This design was run with a modified .lib file in place of the original IHP SG13G2 PDK's. Gate delays, capacitances and power were changed (see the excerpt below), so these are not the results of the original IHP SG13G2. The PDK's .lef, .gds and wire RC files are unchanged.

$ cat config.mk
export PLATFORM = ihp-sg13g2
export DESIGN_NAME = w5500_udp_rx_unpacker
export DESIGN_NICKNAME = d
export VERILOG_FILES = /design/src/rtl/w5500_pkg.sv /design/src/rtl/w5500_byte_packer.sv /design/src/rtl/w5500_udp_rx_unpacker.sv
export SDC_FILE = /design/constraint.sdc
export NUM_CORES = 1
export LEC_CHECK = 0
export BUFFER_PORTS_ARGS = -buffer_cell sg13g2_buf_2
export CORE_UTILIZATION = 53
export CTS_CLUSTER_DIAMETER = 150
export DETAILED_ROUTE_END_ITERATION = 12
export LIB_FILES = /design/modified/sg13g2_stdcell_typ_1p20V_25C.lib
export PLACE_DENSITY = 0.85
export RECOVER_POWER = 25
export SLEW_MARGIN = 10
export SYNTH_ARGS = -nofsm -noshare
export SYNTH_HDL_FRONTEND = slang
export SYNTH_HIERARCHICAL = 1
export SYNTH_SLANG_ARGS = --single-unit
$ cat constraint.sdc
create_clock -name clk -period 1.4 [get_ports clk]
set_clock_uncertainty 0.2 [all_clocks]
set_input_delay 0.14 -clock clk [delete_from_list [all_inputs] [get_ports clk]]
set_output_delay 0.14 -clock clk [all_outputs]
set_load 0.01 [all_outputs]
$ cat src/rtl/w5500_pkg.sv
// Shared types and constants for the W5500 UDP receive path.
package w5500_pkg;

  localparam int unsigned W5500_UDP_HDR_BYTES = 8;
  localparam int unsigned WORD_BYTES          = 6;

  typedef enum logic [1:0] {
    IDLE,
    HDR,
    PAYLOAD,
    DROP
  } rx_state_t;

  typedef enum logic [1:0] {
    ERR_NONE = 2'd0,
    BADLEN   = 2'd1,
    SHORT    = 2'd2,
    LONG     = 2'd3
  } err_code_t;

endpackage

$ cat src/rtl/w5500_byte_packer.sv
// Packs payload bytes MSB-first into 48-bit words; the assembly and output registers form a skid.
module w5500_byte_packer
  import w5500_pkg::*;
(
  input  logic        clk,
  input  logic        reset_n,
  input  logic        push,
  input  logic        clear,
  input  logic [7:0]  byte_in,
  input  logic        word_ready,
  output logic        in_ready,
  output logic        last_slot,
  output logic        word_done,
  output logic [47:0] word_out,
  output logic        word_valid
);

  localparam logic [2:0] LastIdx = 3'(WORD_BYTES - 1);

  logic [39:0] asm_q, asm_d;
  logic [2:0]  idx_q, idx_d;
  logic [47:0] out_q, out_d;
  logic        valid_q, valid_d;

  assign last_slot  = (idx_q == LastIdx);
  assign word_done  = push && last_slot;
  // Only a word-completing byte needs the output register free.
  assign in_ready   = !(valid_q && !word_ready && last_slot);
  assign word_out   = out_q;
  assign word_valid = valid_q;

  always_comb begin
    asm_d   = asm_q;
    idx_d   = idx_q;
    out_d   = out_q;
    valid_d = valid_q;
    if (valid_q && word_ready) begin
      valid_d = 1'b0;
    end
    if (push) begin
      if (last_slot) begin
        out_d   = {asm_q, byte_in};
        valid_d = 1'b1;
        idx_d   = 3'd0;
      end else begin
        asm_d = {asm_q[31:0], byte_in};
        idx_d = idx_q + 3'd1;
      end
    end
    if (clear) begin
      idx_d = 3'd0;
    end
  end

  always_ff @(posedge clk or negedge reset_n) begin
    if (!reset_n) begin
      asm_q   <= '0;
      idx_q   <= '0;
      out_q   <= '0;
      valid_q <= 1'b0;
    end else begin
      asm_q   <= asm_d;
      idx_q   <= idx_d;
      out_q   <= out_d;
      valid_q <= valid_d;
    end
  end

endmodule

$ cat src/rtl/w5500_udp_rx_unpacker.sv
// Strips the W5500 UDP RX header, validates the length and emits 48-bit payload words.
module w5500_udp_rx_unpacker
  import w5500_pkg::*;
#(
  parameter int unsigned LENGTH_UDP = 245
) (
  input  logic        clk,
  input  logic        reset_n,
  input  logic [7:0]  rx_byte,
  input  logic        rx_valid,
  input  logic        rx_sop,
  input  logic        rx_eop,
  output logic        rx_ready,
  output logic [47:0] word_out,
  output logic        word_valid,
  input  logic        word_ready,
  output logic [31:0] src_ip,
  output logic [15:0] src_port,
  output logic [15:0] pkt_len,
  output logic        hdr_valid,
  output logic        pkt_done,
  output logic        pkt_err,
  output logic [1:0]  err_code
);

  localparam int unsigned MaxLen  = LENGTH_UDP * WORD_BYTES;
  localparam logic [2:0]  HdrLast = 3'(W5500_UDP_HDR_BYTES - 1);

  rx_state_t   state_q, state_d;
  logic [2:0]  hdr_cnt_q, hdr_cnt_d;
  logic [55:0] hdr_q, hdr_d;
  logic [31:0] src_ip_q;
  logic [15:0] src_port_q, pkt_len_q;
  logic [8:0]  words_exp_q, word_cnt_q;
  logic        hdr_valid_q, pkt_done_q, pkt_err_q;
  err_code_t   err_code_q;

  logic        accept, latch_hdr, push, clear, done_set, err_set;
  logic        last_slot, word_done, pay_last, len_bad;
  logic [15:0] hdr_len;
  err_code_t   err_new;

  assign accept  = rx_valid && rx_ready;
  assign hdr_len = {hdr_q[7:0], rx_byte};
  assign len_bad = (hdr_len == 16'd0) || (hdr_len % 16'(WORD_BYTES) != 16'd0) ||
                   (32'(hdr_len) > MaxLen);
  // Length is a whole number of words, so the packet ends exactly on a word boundary.
  assign pay_last = (word_cnt_q == words_exp_q - 9'd1) && last_slot;
  assign clear    = accept && (state_d != PAYLOAD);

  always_comb begin
    state_d   = state_q;
    hdr_cnt_d = hdr_cnt_q;
    hdr_d     = hdr_q;
    latch_hdr = 1'b0;
    push      = 1'b0;
    done_set  = 1'b0;
    err_set   = 1'b0;
    err_new   = ERR_NONE;
    if (accept) begin
      if (rx_sop) begin
        // A start-of-packet always restarts header collection, whatever was in flight.
        hdr_d     = {hdr_q[47:0], rx_byte};
        hdr_cnt_d = 3'd1;
        state_d   = rx_eop ? IDLE : HDR;
        if (state_q == HDR || state_q == PAYLOAD || rx_eop) begin
          err_set = 1'b1;
          err_new = SHORT;
        end
      end else begin
        unique case (state_q)
          IDLE: ;
          HDR: begin
            hdr_d = {hdr_q[47:0], rx_byte};
            if (hdr_cnt_q == HdrLast) begin
              latch_hdr = 1'b1;
              if (len_bad) begin
                err_set = 1'b1;
                err_new = BADLEN;
                state_d = rx_eop ? IDLE : DROP;
              end else if (rx_eop) begin
                err_set = 1'b1;
                err_new = SHORT;
                state_d = IDLE;
              end else begin
                state_d = PAYLOAD;
              end
            end else if (rx_eop) begin
              err_set = 1'b1;
              err_new = SHORT;
              state_d = IDLE;
            end else begin
              hdr_cnt_d = hdr_cnt_q + 3'd1;
            end
          end
          PAYLOAD: begin
            push = 1'b1;
            if (pay_last) begin
              if (rx_eop) begin
                done_set = 1'b1;
                state_d  = IDLE;
              end else begin
                err_set = 1'b1;
                err_new = LONG;
                state_d = DROP;
              end
            end else if (rx_eop) begin
              err_set = 1'b1;
              err_new = SHORT;
              state_d = IDLE;
            end
          end
          DROP: begin
            if (rx_eop) begin
              state_d = IDLE;
            end
          end
          default: ;
        endcase
      end
    end
  end

  always_ff @(posedge clk or negedge reset_n) begin
    if (!reset_n) begin
      state_q     <= IDLE;
      hdr_cnt_q   <= '0;
      hdr_q       <= '0;
      src_ip_q    <= '0;
      src_port_q  <= '0;
      pkt_len_q   <= '0;
      words_exp_q <= '0;
      word_cnt_q  <= '0;
      hdr_valid_q <= 1'b0;
      pkt_done_q  <= 1'b0;
      pkt_err_q   <= 1'b0;
      err_code_q  <= ERR_NONE;
    end else begin
      state_q     <= state_d;
      hdr_cnt_q   <= hdr_cnt_d;
      hdr_q       <= hdr_d;
      hdr_valid_q <= latch_hdr;
      pkt_done_q  <= done_set;
      pkt_err_q   <= err_set;
      if (err_set) begin
        err_code_q <= err_new;
      end
      if (latch_hdr) begin
        src_ip_q    <= hdr_q[55:24];
        src_port_q  <= hdr_q[23:8];
        pkt_len_q   <= hdr_len;
        words_exp_q <= 9'(hdr_len / 16'(WORD_BYTES));
        word_cnt_q  <= '0;
      end else if (word_done) begin
        word_cnt_q <= word_cnt_q + 9'd1;
      end
    end
  end

  w5500_byte_packer u_packer (
    .clk        (clk),
    .reset_n    (reset_n),
    .push       (push),
    .clear      (clear),
    .byte_in    (rx_byte),
    .word_ready (word_ready),
    .in_ready   (rx_ready),
    .last_slot  (last_slot),
    .word_done  (word_done),
    .word_out   (word_out),
    .word_valid (word_valid)
  );

  assign src_ip    = src_ip_q;
  assign src_port  = src_port_q;
  assign pkt_len   = pkt_len_q;
  assign hdr_valid = hdr_valid_q;
  assign pkt_done  = pkt_done_q;
  assign pkt_err   = pkt_err_q;
  assign err_code  = err_code_q;

endmodule

$ cat ihp-sg13g2_excerpts/config.mk
# Some lines of ihp-sg13g2/config.mk
# The design's config.mk overrides what is set with ?=.
export DONT_USE_CELLS += \
sg13g2_lgcp_1 \
sg13g2_sighold \
sg13g2_slgcp_1 \
sg13g2_dfrbp_2
export IO_PLACER_V ?= Metal2
export IO_PLACER_H ?= Metal3
export MIN_ROUTING_LAYER    ?= Metal2
export MAX_ROUTING_LAYER    ?= Metal5
$ cat ihp-sg13g2_excerpts/tech.lef
# Some lines of ihp-sg13g2/lef/sg13g2_tech.lef
LAYER Metal1
  TYPE ROUTING ;
  DIRECTION HORIZONTAL ;
  PITCH 0.42 ;
  WIDTH 0.16 ;
END Metal1
LAYER Metal2
  TYPE ROUTING ;
  DIRECTION VERTICAL ;
  PITCH 0.48 ;
  WIDTH 0.20 ;
END Metal2
LAYER Metal3
  TYPE ROUTING ;
  DIRECTION HORIZONTAL ;
  PITCH 0.42 ;
  WIDTH 0.20 ;
END Metal3
LAYER Metal4
  TYPE ROUTING ;
  DIRECTION VERTICAL ;
  PITCH 0.48 ;
  WIDTH 0.20 ;
END Metal4
LAYER Metal5
  TYPE ROUTING ;
  DIRECTION HORIZONTAL ;
  PITCH 0.42 ;
  WIDTH 0.20 ;
END Metal5
# Some lines of ihp-sg13g2/lef/sg13g2_stdcell.lef
SITE CoreSite
  CLASS CORE ;
  SIZE 0.48 BY 3.78 ;
END CoreSite
$ cat ihp-sg13g2_excerpts/setRC.tcl
# Some lines of ihp-sg13g2/setRC.tcl
# Resistance in kohm and capacitance in pF, per um of wire. Final timing uses extracted values instead.
set_layer_rc -layer Metal2 -resistance 2.53519E-03 -capacitance 1.69121E-04
set_layer_rc -layer Metal3 -resistance 1.54329E-03 -capacitance 1.82832E-04
set_layer_rc -layer Metal4 -resistance 6.31424E-04 -capacitance 1.66454E-04
set_layer_rc -layer Metal5 -resistance 6.84051E-04 -capacitance 8.57431E-05
set_wire_rc -signal -resistance 2.07259E-03 -capacitance 1.73072E-04
set_wire_rc -clock -resistance 2.48603E-03 -capacitance 1.44812E-04
$ cat ihp-sg13g2_excerpts/modified/cells.lib
/* modified .lib: these are not the original PDK's values */
/* An excerpt, not the whole library; the values are the modified ones that the flow read. It holds,
   for a selection of cell families, the type with the most instances after synthesis of the first
   run. Some cells of the worst setup path after synthesis of the first run are included. Delay
   tables are given for some arcs of that path, cut to the rows and columns near its slews and
   loads. Where several tables fit an arc's edges, the slowest sets its delay; tables that set no
   delay on this path are left out. The other tables are samples, cut to their first index points.
   Other cells, attributes and tables are omitted. */
/* /design/modified/sg13g2_stdcell_typ_1p20V_25C.lib (modified) */
library (sg13g2_stdcell_typ_1p20V_25C) {
  delay_model : table_lookup;
  capacitive_load_unit (1,pf);
  leakage_power_unit : "1pW";
  time_unit : "1ns";
  voltage_unit : "1V";
  nom_voltage : 1.2;
  power_lut_template (POWER_7x7ds1) {
    variable_1 : input_transition_time;
    variable_2 : total_output_net_capacitance;
  }
  lu_table_template (TIMING_DELAY_7x7ds1) {
    variable_1 : input_net_transition;
    variable_2 : total_output_net_capacitance;
  }
  power_lut_template (passive_POWER_7x1ds1) {
    variable_1 : input_transition_time;
  }
  cell (sg13g2_a21oi_1) {
    area : 9.072;
    cell_leakage_power : 72.1205;
    pin (Y) {
      direction : "output";
      function : "!((A1*A2)+B1)";
    }
    pin (A1) {
      direction : "input";
      capacitance : 0.00213988;
    }
    pin (A2) {
      direction : "input";
      capacitance : 0.00216514;
    }
    pin (B1) {
      direction : "input";
      capacitance : 0.00204359;
    }
  }
  cell (sg13g2_a22oi_1) {
    area : 10.8486;
    pin (Y) {
      direction : "output";
      function : "!((A1*A2)+(B1*B2))";
      timing () {
        related_pin : "A2";
        timing_sense : negative_unate;
        timing_type : combinational;
        when : "(A1 * B1)";
        cell_fall (TIMING_DELAY_7x7ds1) {
          index_1 ("0.0186, 0.0966");
          index_2 ("0.001, 0.0234");
          values ( \
            "0.0285456, 0.0845777", \
            "0.0463569, 0.106604" \
          );
        }
      }
    }
    pin (A1) {
      direction : "input";
      capacitance : 0.00220356;
    }
    pin (A2) {
      direction : "input";
      capacitance : 0.00219794;
    }
    pin (B1) {
      direction : "input";
      capacitance : 0.00215689;
    }
    pin (B2) {
      direction : "input";
      capacitance : 0.00214093;
    }
  }
  cell (sg13g2_and2_1) {
    area : 9.072;
    cell_leakage_power : 105.96;
    pin (X) {
      direction : "output";
      function : "(A*B)";
    }
    pin (A) {
      direction : "input";
      capacitance : 0.00172894;
    }
    pin (B) {
      direction : "input";
      capacitance : 0.00172456;
    }
  }
  cell (sg13g2_and4_1) {
    area : 14.5152;
    pin (X) {
      direction : "output";
      function : "(A*B*C*D)";
      timing () {
        related_pin : "C";
        timing_sense : positive_unate;
        timing_type : combinational;
        cell_rise (TIMING_DELAY_7x7ds1) {
          index_1 ("0.0186, 0.0966, 0.174");
          index_2 ("0.001, 0.0234");
          values ( \
            "0.0868333, 0.140091", \
            "0.10495, 0.158393", \
            "0.118759, 0.172936" \
          );
        }
      }
    }
    pin (A) {
      direction : "input";
      capacitance : 0.00161144;
    }
    pin (B) {
      direction : "input";
      capacitance : 0.00169714;
    }
    pin (C) {
      direction : "input";
      capacitance : 0.00169401;
    }
    pin (D) {
      direction : "input";
      capacitance : 0.00169942;
    }
  }
  cell (sg13g2_buf_1) {
    area : 7.2576;
    cell_leakage_power : 72.8092;
    pin (X) {
      direction : "output";
      function : "A";
    }
    pin (A) {
      direction : "input";
      capacitance : 0.00151647;
    }
  }
  cell (sg13g2_buf_8) {
    area : 23.5872;
    pin (X) {
      direction : "output";
      function : "A";
      timing () {
        related_pin : "A";
        timing_sense : positive_unate;
        timing_type : combinational;
        cell_fall (TIMING_DELAY_7x7ds1) {
          index_1 ("0.0186, 0.0966");
          index_2 ("0.001, 0.1872, 0.312");
          values ( \
            "0.0428677, 0.0874371, 0.111725", \
            "0.0681346, 0.113527, 0.137856" \
          );
        }
      }
    }
    pin (A) {
      direction : "input";
      capacitance : 0.00573907;
    }
  }
  cell (sg13g2_dfrbpq_1) {
    area : 48.9888;
    cell_leakage_power : 342.046;
    pin (Q) {
      direction : "output";
      function : "IQ";
      timing () {
        related_pin : "CLK";
        timing_sense : non_unate;
        timing_type : rising_edge;
        cell_rise (TIMING_DELAY_7x7ds1) {
          index_1 ("0.0186, 0.0966, 0.174");
          index_2 ("0.001, 0.0234, 0.039");
          values ( \
            "0.109418, 0.155089, 0.18541", \
            "0.135718, 0.181791, 0.212194", \
            "0.153686, 0.199675, 0.23007" \
          );
        }
      }
    }
    pin (CLK) {
      direction : "input";
      capacitance : 0.00199417;
      internal_power () {
        rise_power (passive_POWER_7x1ds1) {
          index_1 ("0.0186, 0.0966");
          values ( \
            "0.0208785, 0.0201483" \
          );
        }
      }
    }
    pin (D) {
      direction : "input";
      capacitance : 0.00102213;
    }
    pin (RESET_B) {
      direction : "input";
      capacitance : 0.0036624;
    }
    ff (IQ,IQN) {
      clear : "RESET_B'";
      clocked_on : "CLK";
      next_state : "D";
    }
  }
  cell (sg13g2_inv_1) {
    area : 5.4432;
    cell_leakage_power : 44.1022;
    pin (Y) {
      direction : "output";
      function : "!(A)";
      timing () {
        related_pin : "A";
        timing_sense : negative_unate;
        timing_type : combinational;
        cell_rise (TIMING_DELAY_7x7ds1) {
          index_1 ("0.0186, 0.0966, 0.174");
          index_2 ("0.001, 0.0234");
          values ( \
            "0.0178913, 0.0738603", \
            "0.0346551, 0.11082", \
            "0.0430296, 0.140096" \
          );
        }
      }
    }
    pin (A) {
      direction : "input";
      capacitance : 0.0029248;
    }
  }
  cell (sg13g2_mux2_1) {
    area : 18.144;
    cell_leakage_power : 157.657;
    pin (X) {
      direction : "output";
      function : "(!S*A0)+(S*A1)";
      timing () {
        related_pin : "A1";
        timing_sense : positive_unate;
        timing_type : combinational;
        cell_fall (TIMING_DELAY_7x7ds1) {
          index_1 ("0.0186, 0.0966");
          index_2 ("0.001, 0.0234");
          values ( \
            "0.0727451, 0.128826", \
            "0.0965063, 0.153328" \
          );
        }
      }
      internal_power () {
        related_pin : "S";
        rise_power (POWER_7x7ds1) {
          index_1 ("0.0186, 0.0966");
          index_2 ("0.001, 0.0234");
          values ( \
            "0.0127075, 0.0132403", \
            "0.0125796, 0.0130854" \
          );
        }
      }
    }
    pin (A0) {
      direction : "input";
      capacitance : 0.00291958;
    }
    pin (A1) {
      direction : "input";
      capacitance : 0.00302884;
    }
    pin (S) {
      direction : "input";
      capacitance : 0.00530283;
    }
  }
  cell (sg13g2_nand2_1) {
    area : 7.2576;
    cell_leakage_power : 61.7467;
    pin (Y) {
      direction : "output";
      function : "!(A*B)";
    }
    pin (A) {
      direction : "input";
      capacitance : 0.00294365;
    }
    pin (B) {
      direction : "input";
      capacitance : 0.00303768;
    }
  }
  cell (sg13g2_nand2b_1) {
    area : 9.072;
    pin (Y) {
      direction : "output";
      function : "!(!A_N*B)";
      timing () {
        related_pin : "B";
        timing_sense : negative_unate;
        timing_type : combinational;
        cell_fall (TIMING_DELAY_7x7ds1) {
          index_1 ("0.0186, 0.0966, 0.174");
          index_2 ("0.001, 0.0234");
          values ( \
            "0.0230918, 0.0808287", \
            "0.0373132, 0.102459", \
            "0.0460098, 0.121287" \
          );
        }
      }
    }
    pin (A_N) {
      direction : "input";
      capacitance : 0.00228702;
    }
    pin (B) {
      direction : "input";
      capacitance : 0.00308588;
    }
  }
  cell (sg13g2_nor2_1) {
    area : 7.2576;
    cell_leakage_power : 47.2664;
    pin (Y) {
      direction : "output";
      function : "!(A+B)";
      timing () {
        related_pin : "A";
        timing_sense : negative_unate;
        timing_type : combinational;
        cell_fall (TIMING_DELAY_7x7ds1) {
          index_1 ("0.0186, 0.0966, 0.174");
          index_2 ("0.001, 0.0234");
          values ( \
            "0.0163456, 0.0498287", \
            "0.0334339, 0.0801106", \
            "0.0432334, 0.103119" \
          );
        }
      }
    }
    pin (A) {
      direction : "input";
      capacitance : 0.0022501;
    }
    pin (B) {
      direction : "input";
      capacitance : 0.0021601;
    }
  }
  cell (sg13g2_o21ai_1) {
    area : 9.072;
    cell_leakage_power : 78.5168;
    pin (Y) {
      direction : "output";
      function : "!((A1+A2)*B1)";
      timing () {
        related_pin : "A1";
        timing_sense : negative_unate;
        timing_type : combinational;
        cell_rise (TIMING_DELAY_7x7ds1) {
          index_1 ("0.0186, 0.0966, 0.174");
          index_2 ("0.001, 0.0234");
          values ( \
            "0.0387681, 0.129704", \
            "0.055302, 0.148499", \
            "0.0660527, 0.164584" \
          );
        }
      }
      internal_power () {
        related_pin : "B1";
        rise_power (POWER_7x7ds1) {
          index_1 ("0.0186, 0.0966");
          index_2 ("0.001, 0.0234");
          values ( \
            "0.00215767, 0.00281199", \
            "0.00196227, 0.00251127" \
          );
        }
      }
    }
    pin (A1) {
      direction : "input";
      capacitance : 0.00273096;
    }
    pin (A2) {
      direction : "input";
      capacitance : 0.00270589;
    }
    pin (B1) {
      direction : "input";
      capacitance : 0.0025998;
    }
  }
  cell (sg13g2_or2_1) {
    area : 9.072;
    cell_leakage_power : 82.7244;
    pin (X) {
      direction : "output";
      function : "(A+B)";
    }
    pin (A) {
      direction : "input";
      capacitance : 0.0021725;
    }
    pin (B) {
      direction : "input";
      capacitance : 0.00202147;
    }
  }
  cell (sg13g2_or3_1) {
    area : 12.7008;
    pin (X) {
      direction : "output";
      function : "(A+B+C)";
      timing () {
        related_pin : "C";
        timing_sense : positive_unate;
        timing_type : combinational;
        cell_rise (TIMING_DELAY_7x7ds1) {
          index_1 ("0.0186, 0.0966");
          index_2 ("0.001, 0.0234");
          values ( \
            "0.0372236, 0.0808645", \
            "0.0611472, 0.105381" \
          );
        }
      }
    }
    pin (A) {
      direction : "input";
      capacitance : 0.00228292;
    }
    pin (B) {
      direction : "input";
      capacitance : 0.00222431;
    }
    pin (C) {
      direction : "input";
      capacitance : 0.00211471;
    }
  }
  cell (sg13g2_xnor2_1) {
    area : 14.5152;
    cell_leakage_power : 101.279;
    pin (Y) {
      direction : "output";
      function : "!(A^B)";
      timing () {
        related_pin : "A";
        timing_sense : non_unate;
        timing_type : combinational;
        cell_rise (TIMING_DELAY_7x7ds1) {
          index_1 ("0.0186, 0.0966");
          index_2 ("0.001, 0.0234");
          values ( \
            "0.0391652, 0.134219", \
            "0.0589952, 0.15738" \
          );
        }
      }
    }
    pin (A) {
      direction : "input";
      capacitance : 0.00500339;
    }
    pin (B) {
      direction : "input";
      capacitance : 0.0045286;
    }
  }
}
# results with the modified .lib
* The excerpt's cells in the synthesized netlist of the first run *
instances and area
  cell                           number  area (sq um)
  dfrbpq_1                       240     11757.3
  mux2_1                         218     3955.4
  o21ai_1                        57      517.1
  nor2_1                         55      399.2
  nand2_1                        53      384.7
  buf_1                          51      370.1
  a21oi_1                        37      335.7
  nand2b_1                       25      226.8
  a22oi_1                        24      260.4
  inv_1                          21      114.3
  xnor2_1                        18      261.3
  and2_1                         17      154.2
  buf_8                          13      306.6
  or2_1                          7       63.5
  and4_1                         6       87.1
  or3_1                          4       50.8
  types not in the excerpt (21)  179     2179.1
  total                          1025    21423.5

* Slew, load and delay along the worst setup path after synthesis of the first run *
OpenSTA, ideal clock, no wires.

start of the path
  path type = register -> register
  launch clock arrival = 0.0000 ns

arc by arc
  cell      timing arc  edges         slew at the input (ns)  load capacitance (pF)  cell delay (ns)
  dfrbpq_1  CLK to Q    rise to rise  0.0000                  0.0163                 0.1342
  buf_16    A to X      rise to rise  0.0530                  0.0267                 0.0528
  nand2b_1  B to Y      rise to fall  0.0151                  0.0024                 0.0260
  buf_4     A to X      fall to fall  0.0185                  0.0200                 0.0514
  mux2_1    A1 to X     fall to fall  0.0206                  0.0136                 0.1049
  a221oi_1  A2 to Y     fall to rise  0.0487                  0.0022                 0.0832
  or3_1     C to X      rise to rise  0.0582                  0.0049                 0.0570
  nand3_1   B to Y      rise to fall  0.0218                  0.0056                 0.0503
  buf_8     A to X      fall to fall  0.0476                  0.0136                 0.0553
  nand2_2   B to Y      fall to rise  0.0148                  0.0164                 0.0276
  mux2_1    S to X      rise to fall  0.0278                  0.0021                 0.1093
  a221oi_1  B1 to Y     fall to rise  0.0246                  0.0066                 0.0873
  and4_1    C to X      rise to rise  0.0893                  0.0022                 0.1062
  a22oi_1   A2 to Y     rise to fall  0.0232                  0.0042                 0.0376
  a21o_2    A1 to X     fall to fall  0.0302                  0.0071                 0.0772
  a21oi_2   A1 to Y     fall to rise  0.0217                  0.0064                 0.0353
  nor2_1    A to Y      rise to fall  0.0341                  0.0010                 0.0198

end of the path
  arrival time = 1.1154 ns
  data required time = 1.1197 ns
  path slack = 0.0043 ns

# results with the modified .lib
==> metrics.yaml, run 1 <==
critPathKind: "register to register"
die_y_um: 236
power_density_nw_per_um2: 1180
min_period_ps: 1540
place_area_um2: 23400
die-area_um2: 55700
port_buffers: 132
cts.htree.levels: 3
grt_remaining_overflow: 0
critical_path.top_delay_family: "compound AO/OA/AOI/OAI gates"
rows: 52
via_count: 9348
nNetsFinal: 1438
min_path_type: "register to register"
cp_num_buf_inv: 5
drtAntennaViolNets: 0
drv_cap: 0
clockPowerShare_pct: 19.5
arrival_ps: 1420
fp.dieW_um: 236
required_ps: 1280
switching_share_pct: 11.9
grt_max_degree: 9
drv_fanout: 0
ff2ff_setup_slack_ps: -140
wl_um: 42900
start_util_pct: 54.3
endpoint_kind: "register"
dpl.hpwl_um: 31700
wl_per_cell_um: 30.1
synth-seq-cells: 240
path_max_fanout: 8
slowest_delay_ps: 150
fin_crit_sh_pct: 110
critPathLaunchType: "register"
io_pins: 133
cts.sinks: 240
status: "finished with violations"
vdd_drop_max_v: 0.0165
drt-metal2-wl_um: 21800
utilization_pct: 65.8
pwr-share-seq_pct: 67.0
path_cells: "buf_1 -> nand2b_2 -> mux2_1 -> buf_1 -> a221oi_1 -> or3_1 -> nand3_1 -> buf_2 -> nand2_2 -> mux2_1 -> a221oi_1 -> nand3_1 -> buf_2 -> buf_2 -> o21ai_1 -> a221oi_1 -> o21ai_1"
final_area_um2: 25900
p_int_mw: 27.0
dr_wl_metal4_um: 2590
drt_iter0_drc: 680
fmax_ghz: 0.651
drive_above_1_share_pct: 18.8
yosys_warnings: 4
syn_area_um2: 21400
cts_tree: "built"
finalSetupViolations: 12
violations: "setup timing"
p_switching_mw: 3.65
syn_inst: 1025
metal3_length_um: 18400
antenna_found_initial: 0
pwr-share-comb_pct: 13.5
max_slew_margin_pct: 84.2
rsz0062_at_grt: "yes"
n_antenna_cell: 0
worstMarginPinSlew_ps: 396
synth_cell_types: 37
whs_ps: 2.00
crit_start: "hdr_q[5]$_DFFE_PN0P_"
finalHoldViolations: 0
yosys-top-cells-count: "240 x dfrbpq_1, 218 x mux2_1, 57 x o21ai_1"
firstDrtPassIters: 5
slowest_stage: "dfrbpq_2"
area_delta_synth_final_pct: 21.1
final_max_slew_viol_count: 0
worst_slack_ps: -137
yosysMostFrequentCell: "dfrbpq_1"
highest_layer: "Metal5"
insertion_delay_ps: 170
yosysTopAreaCellShare_pct: 54.9
min_from: "hdr_cnt_q[1]$_DFFE_PN0P_"
grt_pass1_vias: 9463
clkTransAtPathRegs_ps: 20
synth.area.top_cells: "dfrbpq_1 55%, mux2_1 18%, o21ai_1 2.4%"
synth_top_area_cell: "dfrbpq_1"
synth.yosys.seq_area_share_pct: 54.9
core_um2: 39400
cts-buffers-inserted: 39
synth_top_flop_cell: "dfrbpq_1"
grt_pass1_wl_um: 65900
grtUsageTotal_pct: 9.95
drc: 0
clock_path_buffers: 3
place.gp.congestion: 0.557
reg2reg_from: "hdr_q[5]$_DFFE_PN0P_"
cts-root-buf: "buf_8"
syn_nets: 1039
viasPerCell: 6.56
tap_cells: 0
power_leakage_nw: 583
syn_avg_cell_area_um2: 20.9
final timing paths:
| kind | end | cells after the start |
|---|---|---|
| setup / recovery | words_exp_q[0]$_DFFE_PN0P_ | 17 |
| hold / removal | hdr_cnt_q[1]$_DFFE_PN0P_ | 2 |
| setup reg to reg | words_exp_q[0]$_DFFE_PN0P_ | 17 |
| hold reg to reg | hdr_cnt_q[1]$_DFFE_PN0P_ | 2 |
| max in group asynchronous | hdr_q[51]$_DFFE_PN0P_ | 5 |
| min in group asynchronous | u_packer/word_out[5]$_DFFE_PN0P_ | 2 |
cell usage in the layout (no fill, tap or decap), types with 13 or more instances in the layout:
cell             n
o21ai_1         57
nor3_1          22
buf_8           19
buf_16          32
and2_1          16
a221oi_1        16
nand2_1         51
a21oi_1         34
xnor2_1         18
dlygate4sd3_1   16
nand4_1         13
nand3_1         24
inv_1           18
nor2b_1         18
mux2_1         218
dfrbpq_1       236
nor2_1          53
buf_2          179
nand2b_1        24
buf_1          243
a22oi_1         24
worst register-to-register path, stage by stage (launching register included):
cell,delay [ps]
dfrbpq_2,150
buf_1,50
nand2b_2,60
mux2_1,100
buf_1,50
a221oi_1,80
or3_1,60
nand3_1,60
buf_2,60
nand2_2,20
mux2_1,110
a221oi_1,120
nand3_1,70
buf_2,70
buf_2,50
o21ai_1,50
a221oi_1,50
o21ai_1,40
per-layer routing:
layer   track usage [%]  vias to the layer above
Metal5                0                        -
Metal4            0.538                        9
Metal3             15.3                      447
Metal2             24.9                     4275
Metal1                -                     4617
flip-flops by register name (all words and copies together) (netlist names):
name	count
u_packer/word_valid	1
pkt_len	16
state_q	2
pkt_err	1
hdr_valid	1
src_ip	32
hdr_q	56
word_cnt_q	9
words_exp_q	9
u_packer/word_out	48
pkt_done	1
hdr_cnt_q	3
src_port	16
err_code	2
u_packer/idx_q	3
u_packer/asm_q	40
through the flow:
stage	cells	total power, mW	worst slack (ps)	TNS [ps]
final	1424	30.7	-137	-1230
after detailed placement	1328	24.2	-152	-1420
after global routing	1424	31.4	-217	-2190
after CTS	1418	30.5	-53.2	-409
after global placement	1328	24.0	-80.8	-647
after floorplan	1025	23.1	4.32	0
power by group through the flow:
stage          registers [mW]  clock network (mW)  logic [mW]
3_5_place_dp             20.6                   0        3.54
4_1_cts                  20.6                6.03        3.91
5_1_grt                  20.7                6.27        4.43
2_1_floorplan            20.5                   0        2.58
3_3_place_gp             20.6                   0        3.42
6_report                 20.6                5.98        4.14
layout make-up:
class                      instances  area, um^2
sequential                       240       11800
timing repair buffer             450        3910
fill                            1687       13500
clock buffer                      41        1660
inverter                          23         138
multi-input combinational        670        8460
logic make-up (layout without fill, tap and decap cells):
| logic type | after synthesis | in the layout | synth area share (%) |
|---|---|---|---|
| AOI/OAI and AO/OA | 147 | 147 | 7.08 |
| xor gates and xnor gates | 27 | 27 | 1.83 |
| buffers and inverters | 115 | 514 | 6.05 |
| DFF | 240 | 240 | 54.9 |
| muxes | 218 | 218 | 18.5 |
| and+or+nand+nor | 278 | 278 | 11.7 |
repair_timing:
item | in CTS | in global routing
pin swaps | 24 | 24
setup buffers | 33 | 11
hold buffers | 16 | 0
endpoints found under the setup margin | 13 | 23
gates resized for setup | 36 | 26
endpoints found under the hold margin | 32 | 0
No activity file was read; power rests on OpenSTA's default activity.
==> run 2, diff against run 1 <==
Settings changed: SETUP_SLACK_MARGIN set to 0.2.
# results with the modified .lib
==> run 2 against run 1 <==
  * The flow finishes with violations (hold timing, setup timing)
  * Via count fell by 1.2%
  * Utilization decreased by 1.2 points
  * Maximum frequency is 1.8% higher
  * Critical path depth unchanged
  * Total power decreased by 0.88%
  * Clock-buffer cell count unchanged
  * Design area shrank 1.8%
  * First-iteration DRC count rose by 9.1%
  * Register-to-register slack better by 30 ps
  * Largest cell class unchanged
==> metrics.yaml, run 2 (synthesized netlist as in run 1, its figures left out) <==
worstMarginPinSlew_ps: 171  # -224 ps
drv_fanout: 0  # unchanged
finalSetupViolations: 11  # -1
cts-buffers-inserted: 40  # +2.6%
arrival_ps: 1390  # -30 ps
grt_remaining_overflow: 0  # unchanged
critPathLaunchType: "register"
p_int_mw: 26.8  # -0.83%
fp.dieW_um: 236  # unchanged
grtUsageTotal_pct: 9.61  # -0.33 points
top_register: "hdr_q"
fmax_ghz: 0.662  # +1.8%
metal3_length_um: 17900  # -2.6%
critPathKind: "register to register"
fin_tns_setup_ps: -973  # +260 ps
violations: "hold timing, setup timing"
reg2reg_from: "hdr_q[2]$_DFFE_PN0P_"
via_count: 9240  # -1.2%
pre_cts_slack_ps: -153  # -0.396 ps
finalHoldViolations: 1  # +1
n_antenna_cell: 0  # unchanged
status: "finished with violations"
endpoint_kind: "register"
crit_start: "hdr_q[2]$_DFFE_PN0P_"
nNetsFinal: 1411  # -1.9%
required_ps: 1280  # about the same
start_util_pct: 54.3  # unchanged
reg2reg_depth: 17  # unchanged
die-area_um2: 55700  # unchanged
r2r-end: "u_packer/idx_q[2]$_DFFE_PN0P_"
max_slew_margin_pct: 93.2  # +9.0 points
port_buffers: 132  # unchanged
cts_tree: "built"
power_density_nw_per_um2: 1190  # +0.92%
min_period_ps: 1510  # -27.2 ps
switching_share_pct: 11.8  # -0.038 points
worst_slack_ps: -110  # +27.2 ps
cts.htree.levels: 3  # unchanged
grt_max_degree: 9  # unchanged
n_fill_cell: 1774  # +5.2%
grtUsagemetal2_pct: 24.2  # -0.76 points
wl_per_cell_um: 30.0  # -0.55%
finalPower_mw: 30.4  # -0.88%
most-common-layout-cells: "338 x buf_1, 235 x dfrbpq_1, 217 x mux2_1"
cts-root-buf: "buf_8"
largest_register_ffs: 56  # unchanged
whs_ps: -1.83  # -3.83 ps
core_um2: 39400  # unchanged
area_delta_synth_final_pct: 18.9
path_max_fanout: 8  # unchanged
antenna_found_initial: 0  # unchanged
p_switching_mw: 3.60  # -1.2%
tap_cells: 0  # unchanged
clock_path_buffers: 3  # unchanged
utilization_pct: 64.6  # -1.2 points
min_from: "u_packer/idx_q[1]$_DFFE_PN0P_"
clkTransAtPathRegs_ps: 20  # about the same
dpl.hpwl_um: 30800  # -2.8%
cts.sinks: 240  # unchanged
rsz0062_at_grt: "yes"
drc: 0  # unchanged
ff2ff_setup_slack_ps: -110  # +30 ps
drt-metal2-wl_um: 21900  # +0.28%
clockPowerShare_pct: 19.9  # +0.4 points
drv_cap: 0  # unchanged
min_path_type: "register to register"
drtAntennaViolNets: 0  # unchanged
fin_crit_sh_pct: 108  # -1.9 points
grt_pass1_wl_um: 63800  # -3.2%
grt_use_metal3_pct: 14.8  # -0.46 points
grt_util_metal4_pct: 0.382  # -0.16 points
final_max_slew_viol_count: 0  # unchanged
grt_pass1_vias: 9170  # -3.1%
io_pins: 133  # unchanged
final_common_cell: "buf_1"
wl_um: 41900  # -2.4%
crit_end: "u_packer/idx_q[2]$_DFFE_PN0P_"
drive_above_1_share_pct: 10.6  # -8.2 points
rows: 52  # unchanged
pwr-share-comb_pct: 12.5  # -1.0 points
die_y_um: 236  # unchanged
place.gp.congestion: 0.584  # +4.7%
firstDrtPassIters: 5  # unchanged
dr_wl_metal4_um: 2030  # -22%
insertion_delay_ps: 170  # about the same
drt_iter0_drc: 742  # +9.1%
power_leakage_nw: 583  # -0.10%
vdd_drop_max_v: 0.0257  # +55%
grt.busiest_layer: "Metal2"
pwr-share-seq_pct: 67.7  # +0.7 points
viasPerCell: 6.61  # +0.68%
[run 2: cell count changes in the layout (fill, tap and decap cells not counted), sizes merged]
cell and change:
buf -32, inv +2, dlygate4sd3 +4
[run 2: worst max-delay path, cell delays in order (launching register included)]
cell and delay, ps:
dfrbpq_1 190, buf_2 100, nand2_1 50, nor3_1 60, o21ai_1 50, a221oi_1 110, a221oi_1 90, nor2_2 60
buf_2 60, buf_1 40, nor3_1 20, o21ai_1 90, nand3_1 90, buf_1 60, a21oi_1 30, a21o_2 60
a21oi_2 40, a21oi_1 30
[run 2: per-stage QoR]
stage               cell area, um^2  std cells
floorplan                     21500       1025
global placement              23400       1316
detailed placement            23400       1316
CTS                           25500       1385
global route                  25500       1398
finish                        25500       1398
[run 2: layer usage]
metal,vias up,part of all wire (%)
Metal2,4312,52
Metal5,-,0.098
Metal4,12,4.8
Metal1,4553,-
Metal3,363,43
[run 2: power by group through the flow]
| stage | Sequential [mW] | Clock [mW] | Combinational, mW |
|---|---|---|---|
| 2_1_floorplan | 20.5 | 0 | 2.66 |
| 3_3_place_gp | 20.6 | 0 | 3.39 |
| 3_5_place_dp | 20.6 | 0 | 3.49 |
| 4_1_cts | 20.6 | 6.06 | 3.71 |
| 5_1_grt | 20.7 | 6.32 | 4.07 |
| 6_report | 20.6 | 6.04 | 3.80 |
[run 2: worst min path at each step]
stage | to | depth (start not counted)
5_1_grt | u_packer/idx_q[1]$_DFFE_PN0P_ | 2
2_1_floorplan | hdr_q[10]$_DFFE_PN0P_ | 2
4_1_cts | words_exp_q[6]$_DFFE_PN0P_ | 4
6_report | u_packer/idx_q[1]$_DFFE_PN0P_ | 2
3_5_place_dp | hdr_q[15]$_DFFE_PN0P_ | 2
3_3_place_gp | hdr_q[14]$_DFFE_PN0P_ | 2
[run 2: cell type report]
cell class	count	area (um^2)	share of cell area (%)
repair buffers	422	3430	13.5
multi-input cells	670	8470	33.2
inverters	23	134	0.527
clock buffers	41	1660	6.53
flip-flops and latches	240	11800	46.2
clock inverters	2	14.5	0.0570
[run 2: repair_timing]
action                     in CTS  in global routing
hold buffers                   20                  0
hold endpoints to repair       40                  0
setup endpoints to repair      46                112
gates resized for setup        25                 23
pin swaps                      10                 19
setup buffers                   6                 13
==> run 3, diff against run 2 <==
Settings changed: CORE_UTILIZATION 53 to 59, PLACE_DENSITY 0.85 to 0.9.
Clock period 1.4 ns to 1.6 ns, I/O delays scaled along.
# results with the modified .lib
==> run 3 against run 2 <==
  * The flow now finishes without violations
  * Cell count down 6.2%
  * Register-to-register slack better by 140 ps
  * Worst setup slack better by 140 ps
  * Non-clock buffer count down 86
  * First-iteration DRC count up 5.0%
  * Design area down 1.9%
  * Critical endpoint is now u_packer/idx_q[0]$_DFFE_PN0P_
  * Utilization up 5.0 points
==> metrics.yaml, run 3 (synthesized netlist as in run 1, its figures left out) <==
min_period_ps: 1570  # +63.5 ps
reg2reg_from: "hdr_q[5]$_DFFE_PN0P_"
insertion_delay_ps: 170  # about the same
layoutNonFillerInstCount: 1312  # -6.2%
status: "complete, no violations"
nNetsFinal: 1325  # -6.1%
n_antenna_cell: 0  # unchanged
core_um2: 35900  # -8.9%
antenna_found_initial: 0  # unchanged
place.gp.congestion: 0.548  # -6.1%
rows: 50  # -3.8%
multiInputGateArea_um2: 8470  # about the same
fp.dieW_um: 226  # -4.4%
whs_endpoint: "hdr_q[9]$_DFFE_PN0P_"
io_pins: 133  # unchanged
wl_per_cell_um: 32.8  # +9.6%
drtAntennaViolNets: 0  # unchanged
cts.htree.levels: 3  # unchanged
n_fill_cell: 1432  # -19%
path_cells: "buf_8 -> xor2_1 -> a21o_1 -> mux2_1 -> a221oi_1 -> a221oi_1 -> nor2_2 -> nor2_1 -> a221oi_1 -> and4_1 -> a22oi_1 -> a21o_2 -> a21oi_2 -> nor2_1"
worstMarginPinSlew_ps: 284  # +113 ps
fin_crit_sh_pct: 98.3  # -9.5 points
cts-root-buf: "buf_8"
largest_register_ffs: 56  # unchanged
fmax_ghz: 0.636  # -4.0%
endpoint_kind: "register"
slowest_stage: "dfrbpq_2"
via_count: 9174  # -0.71%
drc: 0  # unchanged
grt_util_metal4_pct: 0.457  # +0.074 points
grt_use_metal3_pct: 16.0  # +1.2 points
grt_remaining_overflow: 0  # unchanged
r2r-end: "u_packer/idx_q[0]$_DFFE_PN0P_"
finalHoldViolations: 0  # -1
slowest_delay_ps: 140  # -50 ps
critPathKind: "register to register"
ff2ff_setup_slack_ps: 30  # +140 ps
crit_path_frequent_cell: "a221oi_1"
min_path_type: "register to register"
viasPerCell: 6.99  # +5.8%
final_common_cell: "dfrbpq_1"
vdd_drop_max_v: 0.0145  # -44%
reg2reg_depth: 14  # -3
finalSetupViolations: 0  # -11
arrival_ps: 1460  # +70 ps
clkTransAtPathRegs_ps: 10  # about the same
rsz0062_at_grt: "yes"
die_y_um: 226  # -4.4%
power_density_nw_per_um2: 1060  # -11%
critPathLaunchType: "register"
grtUsagemetal2_pct: 28.6  # +4.5 points
clock_path_buffers: 3  # unchanged
seqCellArea_um2: 11800  # unchanged
grt_max_degree: 9  # unchanged
start_util_pct: 59.6  # +5.3 points
grt_pass1_vias: 9061  # -1.2%
cts_tree: "built"
power_leakage_nw: 498  # -15%
drv_fanout: 0  # unchanged
required_ps: 1490  # +210 ps
area_delta_synth_final_pct: 16.7
port_buffers: 132  # unchanged
most-common-layout-cells: "235 x dfrbpq_1, 217 x mux2_1, 168 x buf_2"
drv_cap: 0  # unchanged
final_max_slew_viol_count: 0  # unchanged
firstDrtPassIters: 5  # unchanged
grt.busiest_layer: "Metal2"
path_max_fanout: 7  # -1
holdPathStages: 2  # unchanged
drive_above_1_share_pct: 19.4  # +8.8 points
wl_um: 43100  # +2.9%
min_from: "hdr_q[9]$_DFFE_PN0P_"
cts.sinks: 240  # unchanged
whs_ps: 0.639  # +2.47 ps
dpl.hpwl_um: 30300  # -1.5%
cts-buffers-inserted: 40  # unchanged
grt_pass1_wl_um: 66000  # +3.5%
die-area_um2: 50900  # -8.7%
max_slew_margin_pct: 88.7  # -4.5 points
grtUsageTotal_pct: 10.9  # +1.3 points
top_register: "hdr_q"
tap_cells: 0  # unchanged
drt_iter0_drc: 779  # +5.0%
dp.cells: 1220  # -7.3%
==> run 3: cell types whose count changed in the layout (fill, tap and decap cells not counted), sizes merged <==
cell	change
dlygate4sd3	-4
buf	-82
==> run 3: worst max path at each step <==
stage	startpoint	to	depth (start not counted)
final	hdr_q[5]$_DFFE_PN0P_	u_packer/idx_q[0]$_DFFE_PN0P_	14
after global placement	hdr_q[6]$_DFFE_PN0P_	u_packer/idx_q[0]$_DFFE_PN0P_	16
after global routing	hdr_q[4]$_DFFE_PN0P_	err_code[1]$_DFFE_PN0P_	15
after CTS	hdr_q[5]$_DFFE_PN0P_	u_packer/idx_q[0]$_DFFE_PN0P_	15
after floorplan	hdr_q[5]$_DFFE_PN0P_	u_packer/idx_q[0]$_DFFE_PN0P_	16
after detailed placement	hdr_q[6]$_DFFE_PN0P_	err_code[1]$_DFFE_PN0P_	13
==> run 3: layout make-up <==
cell class,count,area share (%)
flip-flops and latches,240,47.1
multi-input cells,670,33.9
repair buffers,336,11.8
clock buffers,41,6.65
inverters,23,0.530
clock inverters,2,0.0580
==> run 3: power breakdown <==
part           switching (mW)  total [mW]  internal [mW]
registers               0.449        18.0           17.6
logic                    1.37        3.28           1.91
clock network            1.38        5.31           3.93
==> run 3: through the flow <==
step	util [%]	power, mW	cell area (um^2)	TNS [ps]	setup WS [ps]
3_3_place_gp	62.9	20.7	22600	0	8.20
3_5_place_dp	62.9	20.8	22600	-298	-51.5
4_1_cts	69.1	26.4	24800	0	105
6_report	69.6	26.6	25000	0	27.0
2_1_floorplan	-	20.2	21400	0	204
5_1_grt	69.6	27.1	25000	-130	-26.7
==> run 3: routing by layer <==
layer,wire length [um],share of wire [%]
Metal5,117,0.27
Metal3,17800,41
Metal4,2370,5.5
Metal2,22800,53
==> run 3: repair_timing <==
item / 4_1_cts / 5_1_grt
cloned: 0 / 0
setup buffers: 23 / 10
endpoints found under the setup margin: 33 / 57
pin swaps: 25 / 8
hold endpoints to repair: 32 / 0
hold buffers: 16 / 0
gates resized for setup: 27 / 26
==> run 3: critical path: cells and delay by family, from the launching register on <==
kind	cells	cell delay [ps]
multiplexers	1	120
AND/OR/NAND/NOR	4	300
XOR/XNOR	1	90
flip-flops	1	140
AO/OA/AOI/OAI	7	580
buffers and inverters	1	50
